--- src/rtl/mem_stage_pkg.sv ---
// Shared types for the memory stage: FSM state encoding, EX/MEM register
// contents, and a helper that derives the stage state from the register.
package mem_stage_pkg;

  localparam int N = 64;

  typedef enum logic [1:0] {
    IDLE = 2'd0,
    EXEC = 2'd1,
    MEM  = 2'd2
  } mem_state_t;

  typedef struct packed {
    logic         valid;
    logic         mem_read;
    logic         mem_write;
    logic         branch;
    logic         zero;
    logic [N-1:0] alu_result;
    logic [N-1:0] write_data;
    logic [N-1:0] pc_branch;
  } exmem_t;

  // The stage state is not stored separately: it is fully implied by what
  // the EX/MEM register currently holds.
  function automatic mem_state_t state_of(input exmem_t r);
    mem_state_t s;
    if (!r.valid) begin
      s = IDLE;
    end else if (r.mem_read || r.mem_write) begin
      s = MEM;
    end else begin
      s = EXEC;
    end
    return s;
  endfunction

endpackage

--- src/rtl/mem_access_stage_exmem_reg.sv ---
// Enabled pipeline register with synchronous clear. The payload type is a
// parameter so the same block can serve the MEM/WB register later.
module exmem_reg
  import mem_stage_pkg::*;
#(
  parameter type T = exmem_t
) (
  input  logic clk,
  input  logic reset,
  input  logic en,
  input  T     d,
  output T     q
);

  // Capture when enabled, hold otherwise, clear on reset.
  always_ff @(posedge clk) begin
    if (reset) begin
      q <= '0;
    end else if (en) begin
      q <= d;
    end else begin
      q <= q;
    end
  end

endmodule

--- src/rtl/mem_access_stage.sv ---
// Memory stage: latches execute results, runs a req/ack data-memory
// handshake for loads/stores, stalls execute while waiting, and hands a
// registered result plus branch decision to writeback.
module mem_access_stage
  import mem_stage_pkg::*;
(
  input  logic         clk,
  input  logic         reset,
  input  logic         valid_E,
  input  logic         MemRead_E,
  input  logic         MemWrite_E,
  input  logic         Branch_E,
  input  logic         zero_E,
  input  logic [N-1:0] aluResult_E,
  input  logic [N-1:0] writeData_E,
  input  logic [N-1:0] PCBranch_E,
  output logic         stall_M,
  output logic         dm_req,
  output logic         dm_we,
  output logic [N-1:0] dm_addr,
  output logic [N-1:0] dm_wdata,
  input  logic [N-1:0] dm_rdata,
  input  logic         dm_ack,
  output logic         valid_M,
  output logic [N-1:0] aluResult_M,
  output logic [N-1:0] readData_M,
  output logic [N-1:0] PCBranch_M,
  output logic         PCSrc_M
);

  exmem_t     ex_s;
  exmem_t     exmem_r;
  mem_state_t state_s;
  logic       stall_s;
  logic       complete_s;

  // Pack execute outputs; a bubble loads an all-empty register.
  always_comb begin
    ex_s = '0;
    if (valid_E) begin
      ex_s.valid      = 1'b1;
      ex_s.mem_read   = MemRead_E;
      ex_s.mem_write  = MemWrite_E;
      ex_s.branch     = Branch_E;
      ex_s.zero       = zero_E;
      ex_s.alu_result = aluResult_E;
      ex_s.write_data = writeData_E;
      ex_s.pc_branch  = PCBranch_E;
    end else begin
      ex_s = '0;
    end
  end

  exmem_reg #(.T(exmem_t)) u_exmem (
    .clk   (clk),
    .reset (reset),
    .en    (~stall_s),
    .d     (ex_s),
    .q     (exmem_r)
  );

  assign state_s = state_of(exmem_r);

  // Decide whether the held instruction finishes this cycle or must stall.
  always_comb begin
    stall_s    = 1'b0;
    complete_s = 1'b0;
    case (state_s)
      IDLE: begin
        stall_s    = 1'b0;
        complete_s = 1'b0;
      end
      EXEC: begin
        stall_s    = 1'b0;
        complete_s = 1'b1;
      end
      MEM: begin
        stall_s    = ~dm_ack;
        complete_s = dm_ack;
      end
      default: begin
        stall_s    = 1'b0;
        complete_s = 1'b0;
      end
    endcase
  end

  // Request fields come straight from the EX/MEM register, so they stay
  // stable for the whole access; load+store together is issued as a write.
  assign stall_M  = stall_s;
  assign dm_req   = (state_s == MEM);
  assign dm_we    = exmem_r.mem_write;
  assign dm_addr  = exmem_r.alu_result;
  assign dm_wdata = exmem_r.write_data;

  // Output register: load on completion, otherwise drop the pulse flags and
  // keep the data fields.
  always_ff @(posedge clk) begin
    if (reset) begin
      valid_M     <= 1'b0;
      aluResult_M <= '0;
      readData_M  <= '0;
      PCBranch_M  <= '0;
      PCSrc_M     <= 1'b0;
    end else if (complete_s) begin
      valid_M     <= 1'b1;
      aluResult_M <= exmem_r.alu_result;
      PCBranch_M  <= exmem_r.pc_branch;
      PCSrc_M     <= exmem_r.branch & exmem_r.zero;
      readData_M  <= (exmem_r.mem_read & ~exmem_r.mem_write) ? dm_rdata : '0;
    end else begin
      valid_M     <= 1'b0;
      PCSrc_M     <= 1'b0;
    end
  end

endmodule

--- config.mk ---
export PLATFORM = ihp-sg13g2
export DESIGN_NAME = mem_access_stage
export DESIGN_NICKNAME = d
export VERILOG_FILES = /design/src/rtl/mem_stage_pkg.sv /design/src/rtl/mem_access_stage_exmem_reg.sv /design/src/rtl/mem_access_stage.sv
export SDC_FILE = /design/constraint.sdc
export NUM_CORES = 1
export LEC_CHECK = 0
export ABC_AREA = 1
export BUFFER_PORTS_ARGS = -buffer_cell sg13g2_buf_2
export CORE_MARGIN = 24
export CORE_UTILIZATION = 42
export DETAILED_ROUTE_END_ITERATION = 8
export GPL_ROUTABILITY_DRIVEN = 0
export GPL_TIMING_DRIVEN = 1
export PLACE_DENSITY = 0.65
export SYNTH_ARGS = -nofsm -noshare
export SYNTH_HDL_FRONTEND = slang
export SYNTH_HIERARCHICAL = 1
export SYNTH_SLANG_ARGS = --single-unit
--- constraint.sdc ---
create_clock -name clk -period 1.6 [get_ports clk]
set_input_delay 0.24 -clock clk [delete_from_list [all_inputs] [get_ports clk]]
set_output_delay 0.24 -clock clk [all_outputs]
set_load 0.01 [all_outputs]
==> metrics.txt, run 1 <==
status=completed; Post-synth top cells=908 x nand2_1, 734 x inv_1, 391 x dfrbpq_1; top_reg_cell synth=dfrbpq_1; slowest CP cell=dfrbpq_1; gr usage total=10.08%; CP Data Required Time=1770 ps; Metal3 routed WL=58,580 µm; top post-synthesis cells by area=dfrbpq_1 47%, nand2_1 16%, inv_1 9.7%, nor2_1 6.4%, nand3_1 5.1%; Leak=2952 nW; chip height=360.4 µm; cell with the most instances after synthesis=nand2_1; gr ovfl total=0; # rows=81; wire length on Metal2=43,270 µm; DRC viols=0; share of the synthesized area in the top cell type=46.73%; Peak VDD IR=0.02386 V; Core Area=95,530 µm²; Max Root-Sink Buffers=3; Worst Hold Class=in -> reg; Diodes inserted=0; CP arrival=1630 ps; Pwr Density=493.3 nW/µm²; Top cell by count, worst path=buf_1; final cell count without fillers=4,306; placed insts=4,240; 1st-iter DRT viols=632; initial antenna violation count=0; critical path class=reg -> reg; IO Pins=589; first-pass GRT wire length=149,700 µm; HPWL Detailed=86,270 µm; CTS tree=done; Final Skew=9.478 ps; hold buffer count at cts=0; fraction of layout cells with a size suffix above 1=22.13%; post-DR wirelength/cell=23.86 µm; minimum clock period=1459 ps; mapped cell area=40,990 µm²; drt first pass iters=5; Netlist cell types=20; post-synthesis sequential area ratio=46.73%; r2r setup slk=140 ps; I/O Buffers=588; Final nets=4,564; Metal4 WL=727 µm; largest net degree at the start of global routing=9; WL final=102,700 µm; DR vias/cell=4.531; synthesized flop and latch total=391; Fmax=685.4 MHz; relative slew slack=89.23%; Clock Sink Count=391; critical path's top delay family=buffers and inverters; type of origin of the critical path=register; Slew @ Worst Pin=270.1 ps; initial core utilization=42.91%; CTS Buf Count=58; CP Max Fanout=8; H-tree depth=3; total die area=129,900 µm²; clock root cell=buf_16; hold_ws=167.3 ps; Skew-Pair Late Insertion Delay=300 ps; Chip Width=360.4 µm; synthesis-to-layout area growth=26.68%; vias in the first global route=21,068; max cap viols=0; Post-Syn Area per Cell=13.06 µm²; setup_tns=0 ps; post-synthesis instance total=3,138; period utilisation layout=91.19%; Well Taps=0; Final Setup Violations=0; Hold Vio Cnt, Final=0; max-fanout violation count=0; antenna-violating nets left=0; endpoint type of the worst setup path=register; Ys Warns=4; Crit path buffers/inverters=4; Max Slew Vio Count=0; critical-path cell list=buf_1 -> buf_1 -> buf_1 -> buf_1 -> nand3_1 -> nand3_1 -> nand2_1 -> nor2_1; Largest stage delay, worst path=240 ps; RSZ-0062 raised after global routing=false; Synth area leader=dfrbpq_1; via count=19,511; clk slew on worst S/H paths=20 ps
## routing by layer
metal / up-vias / share of wire (%) / GRT usage, %
Metal1: 11134 / - / -
Metal4: 4 / 0.71 / 0.003198
Metal3: 149 / 57 / 20.97
Metal2: 8224 / 42 / 18.90
Metal5: - / 0.16 / 0.05448
## layout make-up
| type | count | area, µm² |
|---|---|---|
| inverters | 738 | 4059 |
| clock inverters | 1 | 5.443 |
| clock buffers | 65 | 2948 |
| repair buffers | 894 | 8060 |
| fillers | 5790 | 43600 |
| tie cells | 391 | 2838 |
| flip-flops and latches | 391 | 19150 |
| multi-input cells | 1826 | 14870 |
## final timing paths
kind,cells after the start,endpoint,from
max,8,readData_M[14],u_exmem/q[195]
min,2,valid_M,reset
max reg2reg,8,readData_M[14],u_exmem/q[195]
min reg2reg,2,readData_M[39],readData_M[39]
## cell families (layout without fill, tap and decap cells)
family | Yosys count | count (layout) | share of synthesized area, %
flops | 391 | 391 | 46.73
buf+inv | 919 | 1698 | 16.97
simple gates | 1824 | 1824 | 36.21
other cells | 2 | 391 | 0.03541
compound gates | 2 | 2 | 0.05754
## flip-flops by register name, summed over array words and instances (netlist names)
name	count
aluResult_M	64
PCBranch_M	64
PCSrc_M	1
readData_M	64
valid_M	1
u_exmem/q	197
## cells in the final DEF (no fill, tap or decap)
cell type	instances
nand2_1	908
inv_1	735
buf_2	633
dfrbpq_1	391
tiehi	391
nor2_1	363
nand3_1	232
buf_1	232
nand2_2	111
nor2b_2	110
nor2b_1	99
buf_16	66
buf_8	20
buf_4	8
inv_4	2
inv_2	1
a21oi_1	1
a21oi_2	1
nor3_1	1
inv_16	1
## stage by stage
stage / util, % / instance area, µm² / setup WS [ps] / total power, mW
final: 54.36 / 51930 / 141.0 / 25.62
after detailed placement: 51.27 / 48970 / 79.77 / 16.76
after CTS: 54.36 / 51930 / 135.1 / 25.75
after global placement: 51.26 / 48970 / 178.5 / 16.73
after floorplan: - / 43820 / 222.3 / 15.70
after global routing: 54.36 / 51930 / 14.46 / 26.45
## power breakdown
group | total [mW] | internal (mW) | switching (mW)
Combinational | 2.49 | 1.04 | 1.45
Clock | 8.96 | 5.90 | 3.06
Sequential | 14.2 | 13.9 | 0.228
## repair_timing
| item | in CTS | in global routing |
|---|---|---|
| setup endpoints to repair | 0 | 2 |
| setup buffers | 0 | 0 |
| resized for setup | 0 | 1 |
No activity file was read; power rests on OpenSTA's default activity.
==> run 2, diff against run 1 <==
Settings changed: BUFFER_PORTS_ARGS -buffer_cell sg13g2_buf_2 to unset, DONT_BUFFER_PORTS set to 1, PLACE_DENSITY 0.65 to unset.
==> run 2 against run 1 <==
Cell count is 14% lower. Cell area decreased by 11%. Sequential power is essentially flat. Global-route usage shrank 0.45 points. Via count fell by 10%. Non-clock buffer count decreased by 614. Highest routed layer unchanged. Flip-flop and latch count stayed put. Maximum frequency decreased by 0.94%. Power down 2.4%.
==> metrics.txt, run 2 (synthesized netlist as in run 1, its figures left out) <==
Max Root-Sink Buffers=3 (unchanged); commonest non-fill, non-tap cell in the layout=nand2_1; post-DR wirelength/cell=26.43 µm (+11%); first-pass GRT wire length=141,100 µm (-5.7%); setup_tns=0 ps (unchanged); max-fanout violation count=0 (unchanged); endpoint type of the worst setup path=register; relative slew slack=90.29% (+1.1 points); vias in the first global route=18,237 (-13%); status=completed; synthesis-to-layout area growth=12.70%; gr usage total=9.630% (-0.45 points); HPWL Detailed=80,830 µm (-6.3%); largest net degree at the start of global routing=198 (+189); drt first pass iters=5 (unchanged); most frequent cells in the layout=908 x nand2_1, 735 x inv_1, 391 x tiehi; Slew @ Worst Pin=243.5 ps (-26.60 ps); CTS Buf Count=58 (unchanged); placed insts=3,626 (-14%); Pint=20.45 mW (-2.1%); final setup margin=127.1 ps (-13.87 ps); final cell count without fillers=3,692 (-14%); WL final=97,580 µm (-5.0%); Metal3 routed WL=57,010 µm (-2.7%); Hold Vio Cnt, Final=0 (unchanged); Finished Core Util=48.36% (-6.0 points); Chip Width=360.4 µm (unchanged); type of origin of the critical path=register; combinational power share=6.5% (-3.2 points); Core Area=95,530 µm² (unchanged); Final Setup Violations=0 (unchanged); I/O Buffers=0 (-100%); Final nets=3,950 (-13%); fraction of layout cells with a size suffix above 1=9.290% (-13 points); period utilisation layout=92.06% (+0.87 points); Design Area, Final=46,200 µm² (-11%); CP Max Fanout=8 (unchanged); chip height=360.4 µm (unchanged); DR vias/cell=4.758 (+5.0%); Worst Hold Class=in -> reg; switching pwr=4.545 mW (-4.0%); H-tree depth=3 (unchanged); wire length on Metal2=39,740 µm (-8.2%); fillers=5,952 (+2.8%); CTS tree=done; initial core utilization=42.91% (unchanged); Metal4 WL=811 µm (+12%); max cap viols=0 (unchanged); dpl cell area=43,220 µm² (-12%); Diodes inserted=0 (unchanged); # rows=81 (unchanged); total die area=129,900 µm² (unchanged); clock network power share=35.8% (+0.8 points); Clock Sink Count=391 (unchanged); gr ovfl total=0 (unchanged); post-CTS setup buffer count=0 (unchanged); via count=17,565 (-10%); Skew-Pair Late Insertion Delay=290 ps (about the same); Final Skew=8.288 ps (-1.191 ps); CP arrival=1650 ps (+20 ps); RSZ-0062 raised after global routing=false; clk slew on worst S/H paths=30 ps (about the same); Fmax=678.9 MHz (-0.94%); pre-CTS WS=-32.62 ps (-112.4 ps); Pwr Density=541.1 nW/µm² (+9.7%); Biggest register=u_exmem/q; Max Slew Vio Count=0 (unchanged); initial antenna violation count=0 (unchanged); CP Data Required Time=1780 ps (about the same); IO Pins=589 (unchanged); Well Taps=0 (unchanged); Sw Ratio=18.18% (-0.30 points); minimum clock period=1473 ps (+13.87 ps); DRC viols=0 (unchanged); Final Power=25.00 mW (-2.4%); hold_ws=115.1 ps (-52.22 ps); clock root cell=buf_16; antenna-violating nets left=0 (unchanged); critical path class=reg -> reg; Peak VDD IR=0.01720 V (-28%); 1st-iter DRT viols=587 (-7.1%); max reg flops=197 (unchanged); Flop pwr share=57.7% (+2.4 points); Leak=3247 nW (+10%)
## run 2: cell types whose count changed in the layout (fill, tap and decap cells not counted), sizes merged
cell         previous run  this run
buf                   959       344
dlygate4sd3             0         1
## run 2: power groups by stage
stage	Combinational, mW	Clock (mW)	Sequential [mW]
after floorplan	1.41	0	14.3
after global placement	1.58	0	14.5
after detailed placement	1.60	0	14.5
after CTS	1.61	9.08	14.4
after global routing	1.88	9.42	14.5
final	1.62	8.96	14.4
## run 2: repair_timing
action / in CTS / in global routing
hold buffers: 1 / 0
endpoints found under the hold margin: 2 / 0
resized for setup: 1 / 5
endpoints found under the setup margin: 4 / 50
## run 2: cell type report
cell class | count | area [µm²] | share of cell area, %
clock buffer | 65 | 2948 | 6.382
clock inverter | 1 | 5.443 | 0.01178
multi-input combinational | 1826 | 14870 | 32.18
sequential | 391 | 19160 | 41.46
inverter | 738 | 4059 | 8.785
timing repair buffer | 280 | 2328 | 5.039
tie | 391 | 2838 | 6.142
## run 2: worst max-delay path: stages, from the launching register on
cell and delay [ps]:
dfrbpq_2 240, inv_4 40, nand2_2 40, nand2_2 50, nor2_1 110, inv_1 100
buf_8 120, inv_16 40, buf_8 70, buf_1 190, buf_2 210, nand2_2 60
nor2b_2 80
## run 2: worst paths after layout
path | from | endpoint | cells after the start | slack [ps]
max | u_exmem/q[195] | u_exmem/q[92] | 12 | 130
min | dm_rdata[20] | readData_M[20] | 3 | 120
max reg2reg | u_exmem/q[195] | u_exmem/q[92] | 12 | 130
min reg2reg | u_exmem/q[192] | PCSrc_M | 2 | 300
## run 2: metal layers
metal	track usage (%)	vias up	share of wire (%)
Metal5	0	-	0.022
Metal4	0	4	0.83
Metal3	20.27	162	58
Metal2	17.85	7493	41
Metal1	-	9906	-
==> run 3, diff against run 2 <==
==> constraint.sdc (replaced) <==
create_clock -name clk -period 1.6 [get_ports clk]
set_input_delay 0.4 -clock clk [delete_from_list [all_inputs] [get_ports clk]]
set_output_delay 0.4 -clock clk [all_outputs]
set_load 0.01 [all_outputs]
==> run 3 against run 2 <==
Critical path depth is the same. Cell count barely moved. Largest cell class unchanged. Largest power group unchanged. Wire length fell by 0.43%. Sequential power hardly changed. Power hardly changed. Clock power about the same.
==> metrics.txt, run 3 (synthesized netlist as in run 1, its figures left out) <==
endpoint type of the worst setup path=register; Pwr Density=540.2 nW/µm² (-0.16%); final cell count without fillers=3,689 (-0.081%); max-fanout violation count=0 (unchanged); CTS tree=done; I/O Buffers=0 (unchanged); synthesis-to-layout area growth=13.00%; Worst R2R Start=u_exmem/q[195]; Leak=3250 nW (about the same); relative slew slack=90.14% (-0.15 points); CP arrival=1580 ps (-70 ps); pre-CTS WS=65.63 ps (+98.25 ps); 1st-iter DRT viols=677 (+15%); clock root cell=buf_16; DRC viols=0 (unchanged); drt first pass iters=4 (-1); Max Root-Sink Buffers=3 (unchanged); r2r setup slk=190 ps (+60 ps); largest net degree at the start of global routing=198 (unchanged); DR vias/cell=4.754 (about the same); Metal3 routed WL=56,670 µm (-0.58%); Skew-Pair Late Insertion Delay=290 ps (about the same); Slew @ Worst Pin=247.2 ps (+3.757 ps); max cap viols=0 (unchanged); CP Data Required Time=1770 ps (about the same); WL final=97,160 µm (-0.43%); gr usage total=9.528% (-0.10 points); Final Setup Violations=0 (unchanged); Max Slew Vio Count=0 (unchanged); final setup margin=190.3 ps (+63.25 ps); wire length on Metal2=39,920 µm (+0.45%); hold_ws=166.0 ps (+50.92 ps); Biggest register=u_exmem/q; hold path endpoint=valid_M; HPWL Detailed=80,090 µm (-0.92%); Register-to-Register Path Depth=12 (unchanged); placed insts=3,623 (-0.083%); Core Area=95,530 µm² (unchanged); Peak VDD IR=0.03361 V (+95%); Diodes inserted=0 (unchanged); Metal4 WL=567 µm (-30%); worst reg2reg endpoint=u_exmem/q[117]; Min-Delay Path Depth=1 (-2); # rows=81 (unchanged); initial antenna violation count=0 (unchanged); H-tree depth=3 (unchanged); antenna-violating nets left=0 (unchanged); first-pass GRT wire length=139,900 µm (-0.90%); gr ovfl total=0 (unchanged); Hold Vio Cnt, Final=0 (unchanged); CTS Buf Count=58 (unchanged); total die area=129,900 µm² (unchanged); Worst Hold Class=in -> reg; fraction of layout cells with a size suffix above 1=9.921% (+0.63 points); type of origin of the critical path=register; critical path class=reg -> reg; commonest non-fill, non-tap cell in the layout=nand2_1; Finished Core Util=48.49% (+0.13 points); Clock Sink Count=391 (unchanged); Final nets=3,947 (-0.076%); hold path startpoint=reset; CP Max Fanout=8 (unchanged); chip height=360.4 µm (unchanged); initial core utilization=42.91% (unchanged); vias in the first global route=18,289 (+0.29%); setup_tns=0 ps (unchanged); IO Pins=589 (unchanged); fillers=5,915 (-0.62%); hold buffer count at cts=0 (-1); Well Taps=0 (unchanged); Final Skew=6.421 ps (-1.866 ps); status=completed; RSZ-0062 raised after global routing=false; Chip Width=360.4 µm (unchanged); period utilisation layout=88.10% (-4.0 points); post-DR wirelength/cell=26.34 µm (-0.34%); clk slew on worst S/H paths=30 ps (about the same); max reg flops=197 (unchanged); most frequent cells in the layout=907 x nand2_1, 735 x inv_1, 391 x dfrbpq_1, 391 x tiehi, 363 x nor2_1; Fmax=709.4 MHz (+4.5%); minimum clock period=1410 ps (-63.25 ps); via count=17,536 (-0.17%)
## run 3: through the flow
| step | area [µm²] | power, mW |
|---|---|---|
| 6_report | 46320 | 25.02 |
| 5_1_grt | 46320 | 25.80 |
| 4_1_cts | 46320 | 25.15 |
| 3_5_place_dp | 43360 | 16.16 |
| 3_3_place_gp | 43360 | 16.14 |
| 2_1_floorplan | 43820 | 15.70 |
## run 3: worst max-delay path: stages, from the launching register on
cell,delay (ps)
dfrbpq_1,250
inv_4,60
nand2_2,50
nand2_2,50
nor2_1,100
inv_1,90
buf_8,110
buf_4,100
buf_1,120
buf_1,160
nand2_1,70
nand2_1,70
nor2b_2,50
## run 3: worst max-delay path by stage
stage	startpoint	end	slack (ps)	depth (start not counted)
3_3_place_gp	dm_ack	u_exmem/q[70]	90	11
2_1_floorplan	dm_ack	u_exmem/q[100]	110	12
5_1_grt	u_exmem/q[196]	u_exmem/q[34]	80	10
4_1_cts	u_exmem/q[196]	stall_M	180	3
6_report	u_exmem/q[195]	u_exmem/q[117]	190	12
3_5_place_dp	dm_ack	u_exmem/q[77]	70	11
## run 3: metal layers
layer   GRT usage [%]  up-vias  part of all wire (%)
Metal1              -     9893                     -
Metal2          17.59     7517                    41
Metal3          20.11      122                    58
Metal4              0        4                  0.58
Metal5              0        -                0.0041
## run 3: power breakdown
part	internal [mW]	switching, mW
clock	5.90	3.06
combinational	0.626	1.01
sequential	13.9	0.481
total	20.5	4.55
## run 3: layout make-up
| class | instances | area (µm²) | share of cell area, % |
|---|---|---|---|
| repair buffers | 277 | 2446 | 5.280 |
| clock inverters | 1 | 5.443 | 0.01175 |
| multi-input cells | 1826 | 14870 | 32.10 |
| inverters | 738 | 4059 | 8.763 |
| clock buffers | 65 | 2948 | 6.365 |
| tie cells | 391 | 2838 | 6.126 |
| flip-flops and latches | 391 | 19150 | 41.35 |
## run 3: what timing repair did
action | in CTS | in global routing
setup buffers | 0 | 0
setup endpoints to repair | 0 | 1
gates resized for setup | 0 | 1
